===== src/rtl/dlx_prog_loader_if.sv =====
// Byte-stream handshake and instruction-memory write port of the DLX program loader.
// The master side is the byte source / memory sink, the slave side is the loader itself.
interface dlx_prog_loader_if;
    logic        byte_valid;
    logic [7:0]  byte_data;
    logic        byte_ready;
    logic        imem_we;
    logic [31:0] imem_addr;
    logic [31:0] imem_wdata;

    modport master (
        output byte_valid,
        output byte_data,
        input  byte_ready,
        input  imem_we,
        input  imem_addr,
        input  imem_wdata
    );

    modport slave (
        input  byte_valid,
        input  byte_data,
        output byte_ready,
        output imem_we,
        output imem_addr,
        output imem_wdata
    );
endinterface


===== src/rtl/dlx_prog_loader.sv =====
// Boot-time DLX program loader: length-prefixed byte stream -> big-endian words in
// instruction memory, XOR checksum verified, core held in reset until a good load.
module dlx_prog_loader #(
    parameter logic [15:0] DEPTH_WORDS = 16'd64,
    parameter logic [31:0] BASE_ADDR   = 32'd0
) (
    input  logic                clock,
    input  logic                reset,
    input  logic                start,
    dlx_prog_loader_if.slave    bus,
    output logic                core_hold,
    output logic                load_done,
    output logic                load_error,
    output logic [15:0]         words_loaded
);

    typedef enum logic [2:0] {
        IDLE   = 3'd0,
        LEN_HI = 3'd1,
        LEN_LO = 3'd2,
        DATA   = 3'd3,
        CSUM   = 3'd4,
        DONE   = 3'd5,
        ERROR  = 3'd6
    } state_t;

    state_t      state_r;
    state_t      next_state_s;

    logic [1:0]  byte_idx_r;
    logic [15:0] len_r;
    logic [15:0] word_cnt_r;
    logic [7:0]  csum_r;
    logic [23:0] part_r;

    logic        byte_ready_r;
    logic        imem_we_r;
    logic [31:0] imem_addr_r;
    logic [31:0] imem_wdata_r;
    logic        core_hold_r;
    logic        load_done_r;
    logic        load_error_r;
    logic [15:0] words_loaded_r;

    logic        accept_s;
    logic        restart_s;
    logic [15:0] len_s;
    logic        word_end_s;
    logic [15:0] word_cnt_nxt_s;
    logic        ready_nxt_s;

    assign accept_s       = bus.byte_valid & byte_ready_r;
    assign restart_s      = start & ((state_r == IDLE) | (state_r == DONE) | (state_r == ERROR));
    assign len_s          = {len_r[15:8], bus.byte_data};
    assign word_end_s     = accept_s & (state_r == DATA) & (byte_idx_r == 2'd3);
    assign word_cnt_nxt_s = word_end_s ? (word_cnt_r + 16'd1) : word_cnt_r;

    // Next-state logic
    always_comb begin
        next_state_s = state_r;
        case (state_r)
            IDLE: begin
                if (start) next_state_s = LEN_HI;
                else       next_state_s = IDLE;
            end
            LEN_HI: begin
                if (accept_s) next_state_s = LEN_LO;
                else          next_state_s = LEN_HI;
            end
            LEN_LO: begin
                if (!accept_s)                next_state_s = LEN_LO;
                else if (len_s > DEPTH_WORDS) next_state_s = ERROR;
                else if (len_s == 16'd0)      next_state_s = CSUM;
                else                          next_state_s = DATA;
            end
            DATA: begin
                // leave only once the last word's write pulse is on the bus
                if (imem_we_r && (word_cnt_r == len_r)) next_state_s = CSUM;
                else                                    next_state_s = DATA;
            end
            CSUM: begin
                if (!accept_s)                   next_state_s = CSUM;
                else if (bus.byte_data == csum_r) next_state_s = DONE;
                else                              next_state_s = ERROR;
            end
            DONE, ERROR: begin
                if (start) next_state_s = LEN_HI;
                else       next_state_s = state_r;
            end
            default: next_state_s = IDLE;
        endcase
    end

    // Registered byte_ready: closed once every data byte of the load has been taken
    always_comb begin
        ready_nxt_s = 1'b0;
        case (next_state_s)
            LEN_HI, LEN_LO, CSUM: ready_nxt_s = 1'b1;
            DATA: begin
                if ((state_r != DATA) || (word_cnt_nxt_s != len_r)) ready_nxt_s = 1'b1;
                else                                               ready_nxt_s = 1'b0;
            end
            default: ready_nxt_s = 1'b0;
        endcase
    end

    // State register
    always_ff @(posedge clock) begin
        if (reset) state_r <= IDLE;
        else       state_r <= next_state_s;
    end

    // Datapath: length capture, word packing, checksum, write port and status
    always_ff @(posedge clock) begin
        if (reset) begin
            byte_idx_r     <= 2'd0;
            len_r          <= 16'd0;
            word_cnt_r     <= 16'd0;
            csum_r         <= 8'd0;
            part_r         <= 24'd0;
            byte_ready_r   <= 1'b0;
            imem_we_r      <= 1'b0;
            imem_addr_r    <= BASE_ADDR;
            imem_wdata_r   <= 32'd0;
            core_hold_r    <= 1'b1;
            load_done_r    <= 1'b0;
            load_error_r   <= 1'b0;
            words_loaded_r <= 16'd0;
        end else begin
            byte_ready_r <= ready_nxt_s;
            imem_we_r    <= 1'b0;
            core_hold_r  <= ~((state_r == DONE) & ~restart_s);
            if (restart_s) begin
                byte_idx_r     <= 2'd0;
                len_r          <= 16'd0;
                word_cnt_r     <= 16'd0;
                csum_r         <= 8'd0;
                part_r         <= 24'd0;
                imem_addr_r    <= BASE_ADDR;
                imem_wdata_r   <= 32'd0;
                load_done_r    <= 1'b0;
                load_error_r   <= 1'b0;
                words_loaded_r <= 16'd0;
            end else begin
                if (next_state_s == DONE)  load_done_r  <= 1'b1;
                if (next_state_s == ERROR) load_error_r <= 1'b1;
                case (state_r)
                    LEN_HI: if (accept_s) len_r[15:8] <= bus.byte_data;
                    LEN_LO: if (accept_s) len_r[7:0]  <= bus.byte_data;
                    DATA: begin
                        if (accept_s) begin
                            csum_r     <= csum_r ^ bus.byte_data;
                            byte_idx_r <= byte_idx_r + 2'd1;
                            if (byte_idx_r == 2'd3) begin
                                imem_we_r      <= 1'b1;
                                imem_wdata_r   <= {part_r, bus.byte_data};
                                imem_addr_r    <= BASE_ADDR + {14'd0, word_cnt_r, 2'b00};
                                words_loaded_r <= word_cnt_r + 16'd1;
                                word_cnt_r     <= word_cnt_r + 16'd1;
                            end else begin
                                part_r <= {part_r[15:0], bus.byte_data};
                            end
                        end
                    end
                    default: ;
                endcase
            end
        end
    end

    assign bus.byte_ready = byte_ready_r;
    assign bus.imem_we    = imem_we_r;
    assign bus.imem_addr  = imem_addr_r;
    assign bus.imem_wdata = imem_wdata_r;
    assign core_hold      = core_hold_r;
    assign load_done      = load_done_r;
    assign load_error     = load_error_r;
    assign words_loaded   = words_loaded_r;

endmodule

===== src/flat_wrapper.sv =====
// flat-port wrapper written by rule: the top's interface ports become plain ports
module dlx_prog_loader_flat 
#(
    parameter logic [15:0] DEPTH_WORDS = 16'd64,
    parameter logic [31:0] BASE_ADDR   = 32'd0
)
  (clock, reset, start, core_hold, load_done, load_error, words_loaded, bus_byte_valid, bus_byte_data, bus_byte_ready, bus_imem_we, bus_imem_addr, bus_imem_wdata);
  dlx_prog_loader_if bus_i ();
  input  logic clock;
  input  logic reset;
  input  logic start;
  output logic core_hold;
  output logic load_done;
  output logic load_error;
  output logic [15:0] words_loaded;
  input wire logic [$bits(bus_i.byte_valid)-1:0] bus_byte_valid;
  input wire logic [$bits(bus_i.byte_data)-1:0] bus_byte_data;
  output wire logic [$bits(bus_i.byte_ready)-1:0] bus_byte_ready;
  output wire logic [$bits(bus_i.imem_we)-1:0] bus_imem_we;
  output wire logic [$bits(bus_i.imem_addr)-1:0] bus_imem_addr;
  output wire logic [$bits(bus_i.imem_wdata)-1:0] bus_imem_wdata;
  assign bus_i.byte_valid = bus_byte_valid;
  assign bus_i.byte_data = bus_byte_data;
  assign bus_byte_ready = bus_i.byte_ready;
  assign bus_imem_we = bus_i.imem_we;
  assign bus_imem_addr = bus_i.imem_addr;
  assign bus_imem_wdata = bus_i.imem_wdata;
  dlx_prog_loader #(.DEPTH_WORDS(DEPTH_WORDS), .BASE_ADDR(BASE_ADDR)) u_core (.clock(clock), .reset(reset), .start(start), .bus(bus_i), .core_hold(core_hold), .load_done(load_done), .load_error(load_error), .words_loaded(words_loaded));
endmodule

===== config.mk =====
export PLATFORM = ihp-sg13g2
export DESIGN_NAME = dlx_prog_loader_flat
export DESIGN_NICKNAME = d
export VERILOG_FILES = /design/src/rtl/dlx_prog_loader_if.sv /design/src/rtl/dlx_prog_loader.sv /design/src/flat_wrapper.sv
export SDC_FILE = /design/constraint.sdc
export NUM_CORES = 1
export LEC_CHECK = 0
export BUFFER_PORTS_ARGS = -buffer_cell sg13g2_buf_2
export CORE_MARGIN = 20
export CORE_UTILIZATION = 52
export CTS_BUF_LIST = sg13g2_buf_16
export DETAILED_ROUTE_END_ITERATION = 10
export GPL_TIMING_DRIVEN = 0
export MAX_ROUTING_LAYER = Metal4
export PLACE_DENSITY = 0.81
export SYNTH_ARGS = -nofsm -noshare
export SYNTH_HDL_FRONTEND = slang
export SYNTH_SLANG_ARGS = --single-unit

===== constraint.sdc =====
create_clock -name clock -period 1.6 [get_ports clock]
set_input_delay 0.16 -clock clock [delete_from_list [all_inputs] [get_ports clock]]
set_output_delay 0.16 -clock clock [all_outputs]
set_load 0.03 [all_outputs]

; Word level (Yosys, flattened, before mapping)
; Cells that the tools add are included.
[op_classes]
n_mux = 14
n_eq_ne = 17
bitwise_logic = 13
reduce_logical = 13
n_addsub = 2
magnitude_cmp = 1
[op_table]
columns = cell, count
row1 = $eq A3 B3 Y1 const B, 6
row2 = $mux W3, 6
row3 = $pmux W3 S6, 1
row4 = $add A16 B1 Y16 const B, 1
row5 = $eq A16 B16 Y1, 1
row6 = $gt A16 B7 Y1 const B, 1
row7 = $logic_not A16 Y1, 1
row8 = $mux W16, 1
row9 = $ne A16 B16 Y1, 1
row10 = $eq A3 B2 Y1 const B, 4
row11 = $eq A8 B8 Y1, 1
row12 = $xor A8 B8 Y8, 1
row13 = $eq A3 B1 Y1 const B, 2
row14 = $reduce_and A2 Y1, 3
row15 = $reduce_and A3 Y1, 2
row16 = $and A1 B1 Y1, 5
row17 = $not A1 Y1, 5
row18 = $mux W2, 2
row19 = $reduce_or A2 Y1, 2
row20 = $reduce_or A4 Y1, 1
row21 = $logic_not A3 Y1, 1
row22 = $mux W1, 3
row23 = $ne A3 B2 Y1 const B, 1
row24 = $reduce_or A3 Y1, 1
row25 = other kinds (6), 7
[totals]
input_bits = 12
reg_bits = 122
out_inout_bits = 85
wordCells = 74

; Depth between registers and ports, before layout
; Gate-level depths: netlist of run 1.
[depth]
ltp_word = 8
mapped_depth = 10
depth_no_buf = 7

; Least setup slack after synthesis of run 1
; OpenSTA, ideal clock, no wires.
[synth_path]
kind = reg-to-reg
from = reg u_core.byte_ready_r (netlist: u_core.bus.byte_ready)
to = reg u_core.byte_ready_r (netlist: u_core.bus.byte_ready)
synth_period_minus_slack_ps = 1575
path_buffers = 1
setup_ps = 125
slack_ps = 25
t_arrival_ps = 1450
required_time_ps = 1475
stages_incl_launch_ff = 9
path_cell_list = dfrbpq_1 > nand4_1 > buf_2 > nor4_1 > xnor2_1 > nor4_1 > nand4_1 > nor4_1 > o21ai_1
[synth_between]
elab_chain_cells = 8
word_cells_on_any_way = 17
cone_classes = eq/ne (5) / mux (7) / bitwise (3) / reduce/logical (2)
[synth_lines]
columns = item, line_no
row1 = "start, declared", dlx_prog_loader.sv:36  ; logic byte_ready_r;
row2 = "start signal, assigned", dlx_prog_loader.sv:130  ; byte_ready_r <= ready_nxt_s;
row3 = $and A1 B1 Y1 (*), dlx_prog_loader.sv:52  ; assign accept_s = bus.byte_valid & byte_ready_r;
row4 = $and A1 B1 Y1 (2 in series), dlx_prog_loader.sv:55  ; assign word_end_s = accept_s & (state_r == DATA) & (byte_idx_r == 2'd3);
row5 = $mux W16, dlx_prog_loader.sv:56  ; assign word_cnt_nxt_s = word_end_s ? (word_cnt_r + 16'd1) : word_cnt_r;
row6 = $ne A16 B16 Y1, dlx_prog_loader.sv:100  ; if ((state_r != DATA) || (word_cnt_nxt_s != len_r)) ready_nxt_s = 1'b1;
row7 = $logic_or A1 B1 Y1, dlx_prog_loader.sv:100
row8 = $mux W1, dlx_prog_loader.sv:100
row9 = $pmux W1 S2 (*), dlx_prog_loader.sv:97  ; case (next_state_s)
; Mark *: on every way between the ends. The rest lies on a longest branch, timed or not.
; A chain may end at the register's enable or synchronous reset.

==> results of run 1 <==
-- layout by cell type (no fill, tap or decap), types with 23 or more instances in the layout --
cell type and n:
nor2_1 46, a21oi_1 102, xnor2_1 34, nand2_1 197, xor2_1 23, tiehi 122
dfrbpq_1 115, buf_16 50, buf_1 104, buf_2 96
-- routing by layer --
| layer | global-route usage | wire length [µm] |
|---|---|---|
| Metal4 | 0.00471 | 1480 |
| Metal2 | 0.243 | 13900 |
| Metal3 | 0.166 | 12500 |
| Metal5 | - | 0 |
-- flip-flops by register name, indices dropped and copies added (netlist names), 2 cells and up --
register               cells
u_core.csum_r              8
u_core.state_r             3
u_core.words_loaded       16
u_core.bus.imem_wdata     32
u_core.len_r              16
u_core.bus.imem_addr      16
u_core.part_r             24
u_core.byte_idx_r          2
-- kinds of logic after synthesis --
family | count (synthesis) | synth area share
other | 2 | 0.00125
AO/OA/AOI/OAI | 124 | 0.100
flip-flops | 122 | 0.513
multiplexers | 6 | 0.00934
AND/OR/NAND/NOR | 340 | 0.241
buffers and inverters | 97 | 0.0649
XOR/XNOR | 57 | 0.0710
-- critical path: cells and delay by family, from the launching register on --
family / cells / cell delay [ns]
buffers and inverters: 1 / 0.15
AND/OR/NAND/NOR: 4 / 0.88
XOR/XNOR: 1 / 0.15
flip-flops: 1 / 0.20
AO/OA/AOI/OAI: 2 / 0.24
-- where the power goes --
| group | switching, mW | total (mW) | internal [mW] |
|---|---|---|---|
| Sequential | 0.00644 | 4.16 | 4.15 |
| Combinational | 0.214 | 0.314 | 0.100 |
| Clock | 1.45 | 5.88 | 4.44 |
-- path summary, 6_finish.rpt --
| check | startpoint | endpoint | slack, ns | depth (start not counted) |
|---|---|---|---|---|
| max | u_core.words_loaded[0]$_SDFFE_PP0P_ | u_core.bus.byte_ready$_SDFF_PP0_ | -0.16 | 8 |
| min | reset | u_core.state_r[2]$_SDFF_PP0_ | 0.10 | 2 |
| max reg2reg | u_core.words_loaded[0]$_SDFFE_PP0P_ | u_core.bus.byte_ready$_SDFF_PP0_ | -0.16 | 8 |
| min reg2reg | u_core.bus.imem_addr[8]$_SDFFE_PP0P_ | u_core.bus.imem_addr[8]$_SDFFE_PP0P_ | 0.29 | 2 |
-- cell type report --
type	count	area share
timing repair buffer	151	0.0889
buffer	75	0.0408
multi-input combinational	527	0.303
clock buffer	49	0.135
sequential	122	0.364
inverter	16	0.00562
clock inverter	6	0.00198
tie	138	0.0609
-- what timing repair did --
item                                    in CTS  in global routing
setup buffers                               36                 10
hold endpoints to repair                     0                  0
endpoints found under the setup margin     115                 80
resized for setup                           54                 33
pin swaps                                   22                  8
-- stage by stage --
step / power, mW / cells / util / area [µm²]
2_1_floorplan: 4.37 / 884 / - / 12600
3_3_place_gp: 4.42 / 954 / 0.619 / 13300
3_5_place_dp: 4.44 / 993 / 0.632 / 13600
4_1_cts: 10.3 / 1077 / 0.758 / 16200
5_1_grt: 10.6 / 1084 / 0.768 / 16500
6_report: 10.4 / 1084 / 0.768 / 16500
==> reports/qor.yml, run 1 <==
pwr:
  p_leak_nw: 455
  irDropWorstVdd_mv: 7.71
  power.density_nw_per_um2: 629
critical_path:
  slowest_delay_ns: 0.30
  path_max_fanout: 8
  path_cells: "buf_2, nand4_1, or4_1, xor2_1, o21ai_1, nand4_1, nor4_2, o21ai_1"
  critPathArrivalTime_ns: 1.91
  cp-end-kind: "flop"
  critPathKind: "flop to flop"
  start_kind: "flop"
  required_ns: 1.75
  cp_slowest_cell: "or4_1"
timing:
  max_freq_mhz: 569
  relSlewSlack: 0.900
  fin_setup_tns_ns: -0.158
  fanout_violations: 1
  worst_slack_ns: -0.158
  clock_skew_ns: 0.0116
  final_hold_viol_count: 0
  finalCritPeriodShare: 1.10
  slew_violations: 0
  rsz0062_at_grt: "yes"
  min_period_ns: 1.76
  tightest_slew_ns: 0.252
  hold_slack_ns: 0.101
  setup_viol: 1
drt:
  vias: 6126
  drt_wl_total_um: 27800
  routedWlPerCell_um: 25.7
  avgViaCountPerCell: 5.65
  ant_nets: 0
  drc: 0
  drt_pass1_iterations: 5
  drtIter0Drc: 365
run_status:
  status: "complete, but fails checks"
  violations: "fanout limit, setup timing"
layout:
  drive_above_1_share: 0.181
  num_antenna_cells: 0
  seq_area_um2: 5990
  area_growth_pct: 41.2
  num-fill-cells: 833
  multiInputGateArea_um2: 4990
  layout.nets: 1092
global_route:
  grt-ovfl-total: 0
  grt_pass1_vias: 6219
  grt_antenna_before_repair: 0
  track_usage: 0.140
  grt_max_degree: 17
  grt_pass1_wl_um: 41900
placed_design:
  dpl_worst_slack_ns: -0.706
  hpwlAfterDp_um: 19400
  io_buffers: 70
  gp_congestion: 0.666
synth:
  synth_most_common_cell: "nand2_1"
  syn_area_um2: 11700
  synth-seq-area-share: 0.513
  synth_cell_types: 34
  synth_commonest_cells: "200 x nand2_1, 122 x dfrbpq_1, 104 x a21oi_1"
  synth_top_area_share: 0.513
  synth_largest_area_cell: "dfrbpq_1"
  synthTopCellsByArea: "dfrbpq_1 51%, nand2_1 12%, a21oi_1 8.1%, xnor2_1 4.2%, buf_1 4.0%"
  syn_inst: 748
  synth_warnings: 1
  ys.flop_type: "dfrbpq_1"
  ys_ff_latch: 122
  synth.avg_cell_area_um2: 15.6
flow_run:
  max_cap_viol_count: 0
cts:
  clock-root-buffer: "buf_16"
  clock_latency_ns: 0.29
  clock_sinks: 122
  numCtsBuffers: 49
  cts_hold_buf: 0
  cts_tree: "built"
  clock_path_buffers: 3
  path_clk_slew_ns: 0.02
  htreeDepth: 5
floorplanning:
  design.die.area_um2: 36000
  tap_cells: 0
  die_h_um: 190
  row_count: 38
  die_w_um: 190
  core_um2: 21400
  io_pins: 97
  start_util: 0.543
min_path:
  min_path_type: "input port to flop"
Note: power is estimated with default switching activity, not from simulation.
==> run 2, diff against run 1 <==
--- a/config.mk
+++ b/config.mk
@@ -10,4 +10,5 @@
 export CORE_UTILIZATION = 52
 export CTS_BUF_LIST = sg13g2_buf_16
+export CTS_CLUSTER_DIAMETER = 200
 export DETAILED_ROUTE_END_ITERATION = 10
 export GPL_TIMING_DRIVEN = 0
==> constraint.sdc (replaced) <==
create_clock -name clock -period 1.6 [get_ports clock]
set_input_delay 0.16 -clock clock [delete_from_list [all_inputs] [get_ports clock]]
set_output_delay 0.16 -clock clock [all_outputs]
set_load 0.05 [all_outputs]
==> run 2 against run 1 <==
The run still ends with fanout limit, setup timing unresolved; hold slack gained 0.011 ns; global-route usage grew 0.58 points; worst setup slack lost 0.062 ns; largest cell class unchanged.
==> reports/qor.yml, run 2 (same netlist as run 1, synthesis figures left out) <==
global_route:
  grt_pass1_vias: 6077  # was 6,219
  grt_antenna_before_repair: 0  # unchanged
  track_usage: 0.146  # was 0.140
  grt_max_degree: 17  # unchanged
  grt-ovfl-total: 0  # unchanged
  grt_pass1_wl_um: 43300  # was 41,900 µm
placed_design:
  gp_congestion: 0.656  # was 0.666
  dp_cells: 993  # unchanged
  place_area_um2: 13600  # about the same
  hpwlAfterDp_um: 19800  # was 19,400 µm
  dpl_worst_slack_ns: -0.729  # was -0.706 ns
  io_buffers: 70  # unchanged
drt:
  routedWlPerCell_um: 26.9  # was 25.7 µm
  drtIter0Drc: 463  # was 365
  drc: 0  # unchanged
  drt_wl_total_um: 29200  # was 27,800 µm
  vias: 6187  # was 6,126
  avgViaCountPerCell: 5.70  # was 5.65
  ant_nets: 0  # unchanged
  drt_pass1_iterations: 5  # unchanged
min_path:
  whs_path_depth: 2  # unchanged
  min_path_type: "input port to flop"  # unchanged
  hp-start: "reset"  # unchanged
  whs_endpoint: "u_core.state_r[0]$_SDFF_PP0_"  # was u_core.state_r[2]$_SDFF_PP0_
layout:
  area_growth_pct: 41.5  # was 41.2%
  stdcell_area_um2: 16500  # about the same
  drive_above_1_share: 0.187  # was 0.181
  num-fill-cells: 849  # was 833
  largest_reg_flops: 32  # unchanged
  final_core_util: 0.769  # was 0.768
  final_common_cell: "nand2_1"  # unchanged
  layout_common_cells: "198 x nand2_1, 122 x tiehi, 114 x dfrbpq_1"  # was 197 x nand2_1, 122 x tiehi, 115 x dfrbpq_1
  layout.nets: 1091  # was 1,092
  stdcell_count: 1085  # was 1,084
  num_antenna_cells: 0  # unchanged
floorplanning:
  tap_cells: 0  # unchanged
  core_um2: 21400  # unchanged
  start_util: 0.543  # unchanged
  die_h_um: 190  # unchanged
  die_w_um: 190  # unchanged
  design.die.area_um2: 36000  # unchanged
  row_count: 38  # unchanged
  io_pins: 97  # unchanged
timing:
  min_period_ns: 1.82  # was 1.76 ns
  fin_setup_tns_ns: -0.220  # was -0.158 ns
  rsz0062_at_grt: "yes"  # unchanged
  tightest_slew_ns: 0.258  # was 0.252 ns
  fanout_violations: 1  # unchanged
  clock_skew_ns: 0.00764  # was 0.0116 ns
  relSlewSlack: 0.897  # was 0.900
  final_hold_viol_count: 0  # unchanged
  setup_viol: 1  # unchanged
  hold_slack_ns: 0.112  # was 0.101 ns
  max_freq_mhz: 549  # was 569 MHz
  finalCritPeriodShare: 1.14  # was 1.10
  worst_slack_ns: -0.220  # was -0.158 ns
  slew_violations: 0  # unchanged
cts:
  clock-root-buffer: "buf_16"  # unchanged
  path_clk_slew_ns: 0.02  # about the same
  clock_sinks: 122  # unchanged
  numCtsBuffers: 49  # unchanged
  htreeDepth: 5  # unchanged
  cts_tree: "built"  # unchanged
  clock_latency_ns: 0.29  # about the same
  cts_hold_buf: 0  # unchanged
  clock_path_buffers: 3  # unchanged
critical_path:
  critPathKind: "flop to flop"  # unchanged
  r2r_slack_ns: -0.22  # was -0.16 ns
  r2r-start: "u_core.byte_idx_r[0]$_SDFFE_PP0P_"  # was u_core.words_loaded[0]$_SDFFE_PP0P_
  required_ns: 1.76  # was 1.75 ns
  reg2reg_to: "u_core.bus.byte_ready$_SDFF_PP0_"  # unchanged
  ff2ff_path_depth: 10  # was 8
  setup.worst_path.start: "u_core.byte_idx_r[0]$_SDFFE_PP0P_"  # was u_core.words_loaded[0]$_SDFFE_PP0P_
  critPathArrivalTime_ns: 1.98  # was 1.91 ns
  cp-end-kind: "flop"  # unchanged
  path_max_fanout: 5  # was 8
  start_kind: "flop"  # unchanged
pwr:
  p_leak_nw: 451  # was 455 nW
  irDropWorstVdd_mv: 10.1  # was 7.71 mV
  power.density_nw_per_um2: 631  # was 629 nW/µm²
  total_power_mw: 10.4  # about the same
run_status:
  violations: "fanout limit, setup timing"  # unchanged
  status: "complete, but fails checks"  # unchanged
flow_run:
  max_cap_viol_count: 0  # unchanged
==> run 2: cell count changes in the layout (fill, tap and decap cells not counted), moves of 2 or more <==
cell      previous run  this run
buf_4               14        17
nor2_1              46        44
inv_1               21        23
nand2b_2             0         2
nand2b_1             7         5
buf_1              104       100
nor2_2               1         3
==> run 2: how the worst max path moves through the flow <==
stage	end	slack [ns]	cells past startpoint
global placement	u_core.bus.byte_ready$_SDFF_PP0_	-0.32	9
floorplan	u_core.bus.byte_ready$_SDFF_PP0_	0.0001	9
global route	u_core.bus.byte_ready$_SDFF_PP0_	-0.31	10
finish	u_core.bus.byte_ready$_SDFF_PP0_	-0.22	10
CTS	u_core.bus.byte_ready$_SDFF_PP0_	-0.10	9
detailed placement	u_core.bus.byte_ready$_SDFF_PP0_	-0.73	11
==> run 2: repair_timing <==
item                       CTS  global route
setup buffers               32            11
setup endpoints to repair  113            94
pin swaps                   20            11
gates resized for setup     51            40
==> run 2: report_power, final <==
part	internal [mW]	switching [mW]
sequential	4.15	0.00684
clock	4.44	1.48
combinational	0.0943	0.229
total	8.69	1.71
==> run 2: per-layer routing <==
metal,vias to the layer above,wire (µm),global-route usage
Metal4,0,1950,0.00409
Metal3,289,12500,0.162
Metal1,3072,-,-
Metal2,2826,14800,0.269
Metal5,-,0,-
==> run 2: worst max-delay path, cell delays in order, from the launching register on <==
cell	delay, ns
dfrbpq_2	0.19
nand4_1	0.18
buf_2	0.14
buf_8	0.09
buf_2	0.10
nor3_1	0.19
xnor2_1	0.16
mux2_1	0.14
nand4_1	0.14
nor4_2	0.25
o21ai_1	0.11
==> run 2: layout make-up <==
class | instances | area, µm² | area share
timing repair buffer | 152 | 1530 | 0.0927
buffer | 73 | 606 | 0.0368
sequential | 122 | 5990 | 0.363
multi-input combinational | 527 | 5010 | 0.304
inverter | 16 | 88.9 | 0.00539
tie | 138 | 1000 | 0.0607
clock inverter | 8 | 43.5 | 0.00264
clock buffer | 49 | 2220 | 0.135
==> run 3, diff against run 2 <==
- MAX_ROUTING_LAYER: Metal4 -> unset
==> run 3 against run 2 <==
The flow still finishes with violations (fanout limit, setup timing); clock-buffer cell count is the same; first-iteration DRC count shrank 6.5%; critical endpoint unchanged; non-clock buffer count shrank 1; register-to-register slack gained 0.04 ns; power is essentially flat; flip-flop and latch count is the same; sequential power is essentially flat.
==> reports/qor.yml, run 3 (same netlist as run 1, synthesis figures left out) <==
cts:
  clock_latency_ns: 0.29  # about the same
  numCtsBuffers: 49  # unchanged
  cts_tree: "built"  # unchanged
  htreeDepth: 5  # unchanged
  clock-root-buffer: "buf_16"  # unchanged
  clock_sinks: 122  # unchanged
  cts_hold_buf: 0  # unchanged
  path_clk_slew_ns: 0.02  # about the same
  clock_path_buffers: 3  # unchanged
layout:
  layout_common_cells: "198 x nand2_1, 122 x tiehi, 114 x dfrbpq_1"  # unchanged
  layout.nets: 1090  # was 1,091
  num-fill-cells: 856  # was 849
  area_growth_pct: 41.0  # was 41.5%
  stdcell_area_um2: 16400  # was 16,500 µm²
  drive_above_1_share: 0.182  # was 0.187
  num_antenna_cells: 0  # unchanged
  final_common_cell: "nand2_1"  # unchanged
  largest_reg_flops: 32  # unchanged
drt:
  drt-metal2-wl_um: 14900  # was 14,800 µm
  drt_pass1_iterations: 4  # was 5
  drc: 0  # unchanged
  drtIter0Drc: 433  # was 463
  routedWlPerCell_um: 26.4  # was 26.9 µm
  wl_metal4_um: 1380  # was 1950 µm
  vias: 6071  # was 6,187
  ant_nets: 0  # unchanged
  avgViaCountPerCell: 5.60  # was 5.70
  drt_wl_total_um: 28700  # was 29,200 µm
  wl_metal3_um: 12400  # was 12,500 µm
timing:
  tightest_slew_ns: 0.257  # was 0.258 ns
  worst_slack_ns: -0.183  # was -0.220 ns
  slew_violations: 0  # unchanged
  relSlewSlack: 0.897  # about the same
  min_period_ns: 1.78  # was 1.82 ns
  fanout_violations: 1  # unchanged
  setup_viol: 1  # unchanged
  max_freq_mhz: 561  # was 549 MHz
  rsz0062_at_grt: "yes"  # unchanged
  clock_skew_ns: 0.00852  # was 0.00764 ns
  finalCritPeriodShare: 1.11  # was 1.14
  final_hold_viol_count: 0  # unchanged
global_route:
  grt_antenna_before_repair: 0  # unchanged
  grt_pass1_vias: 6044  # was 6,077
  grt_pass1_wl_um: 43200  # was 43,300 µm
  grt_max_degree: 17  # unchanged
  grt-ovfl-total: 0  # unchanged
  track_usage: 0.105  # was 0.146
floorplanning:
  die_w_um: 190  # unchanged
  core_um2: 21400  # unchanged
  tap_cells: 0  # unchanged
  design.die.area_um2: 36000  # unchanged
  io_pins: 97  # unchanged
  die_h_um: 190  # unchanged
  start_util: 0.543  # unchanged
  row_count: 38  # unchanged
placed_design:
  place_area_um2: 13600  # unchanged
  dpl_worst_slack_ns: -0.729  # unchanged
  hpwlAfterDp_um: 19800  # unchanged
  io_buffers: 70  # unchanged
  gp_congestion: 0.528  # was 0.656
critical_path:
  cp_common_cell: "nor4_2"
  cp_num_buf_inv: 3  # unchanged
  path_cells: "nand4_1, buf_2, buf_8, buf_1, nor4_2, xnor2_1, nor4_2, nand4_1, nor4_2, o21ai_1"  # was nand4_1, buf_2, buf_8, buf_2, nor3_1, xnor2_1, mux2_1, nand4_1, nor4_2, o21ai_1
  start_kind: "flop"  # unchanged
  slowest_delay_ns: 0.24  # was 0.25 ns
  cp_top_family: "simple AND/OR/NAND/NOR gates"  # unchanged
  critPathKind: "flop to flop"  # unchanged
  critPathArrivalTime_ns: 1.94  # was 1.98 ns
  cp_slowest_cell: "nor4_2"  # unchanged
  path_max_fanout: 7  # was 5
  cp-end-kind: "flop"  # unchanged
  required_ns: 1.75  # was 1.76 ns
pwr:
  power.density_nw_per_um2: 632  # was 631 nW/µm²
  total_power_mw: 10.4  # about the same
  p_leak_nw: 452  # was 451 nW
  irDropWorstVdd_mv: 10.1  # about the same
run_status:
  status: "complete, but fails checks"  # unchanged
  violations: "fanout limit, setup timing"  # unchanged
min_path:
  min_path_type: "input port to flop"  # unchanged
flow_run:
  max_cap_viol_count: 0  # unchanged
run 3: per-layer routing:
layer,vias up,share of wire,GRT usage
Metal5,-,0,0
Metal4,0,0.048,0.00335
Metal3,215,0.43,0.162
Metal2,2784,0.52,0.269
Metal1,3072,-,-
run 3: worst reg2reg max path, stage by stage (launching register included):
cell and delay [ns]:
dfrbpq_2 0.19, nand4_1 0.18, buf_2 0.15, buf_8 0.09
buf_1 0.07, nor4_2 0.16, xnor2_1 0.12, nor4_2 0.18
nand4_1 0.15, nor4_2 0.24, o21ai_1 0.11
run 3: per-stage QoR:
| step | setup TNS (ns) | util | instances | hold slack (ns) |
|---|---|---|---|---|
| CTS | -0.105 | 0.757 | 1076 | 0.0966 |
| global route | -0.315 | 0.766 | 1084 | 0.101 |
| finish | -0.183 | 0.766 | 1084 | 0.114 |
| global placement | -0.321 | 0.620 | 954 | 0.285 |
| detailed placement | -36.65 | 0.633 | 993 | 0.284 |
| floorplan | 0 | - | 884 | 0.273 |
run 3: timing repair:
action	CTS	global route
gates resized for setup	51	36
pin swaps	20	10
endpoints found under the setup margin	113	95
setup buffers	32	10
run 3: path summary, 6_finish.rpt:
kind / end / slack, ns / from / depth (start not counted)
setup / recovery: u_core.bus.byte_ready$_SDFF_PP0_ / -0.18 / u_core.byte_idx_r[0]$_SDFFE_PP0P_ / 10
hold / removal: u_core.state_r[1]$_SDFF_PP0_ / 0.11 / reset / 2
setup reg to reg: u_core.bus.byte_ready$_SDFF_PP0_ / -0.18 / u_core.byte_idx_r[0]$_SDFFE_PP0P_ / 10
hold reg to reg: u_core.bus.imem_addr[6]$_SDFFE_PP0P_ / 0.29 / u_core.bus.imem_addr[6]$_SDFFE_PP0P_ / 2
run 3: area by class of cell:
cell class                      count  area, µm²  area share
Clock buffer                       49       2220       0.135
Timing Repair Buffer              149       1480      0.0898
Clock inverter                      8       43.5     0.00265
Inverter                           16       88.9     0.00541
Sequential cell                   122       5990       0.365
Multi-Input combinational cell    527       4990       0.304
Tie cell                          138       1000      0.0609
Buffer                             75        619      0.0376
run 3: power breakdown:
group / internal (mW) / switching [mW] / total (mW)
logic: 0.0898 / 0.226 / 0.316
clock network: 4.44 / 1.47 / 5.91
registers: 4.15 / 0.00776 / 4.16
total: 8.68 / 1.71 / 10.4
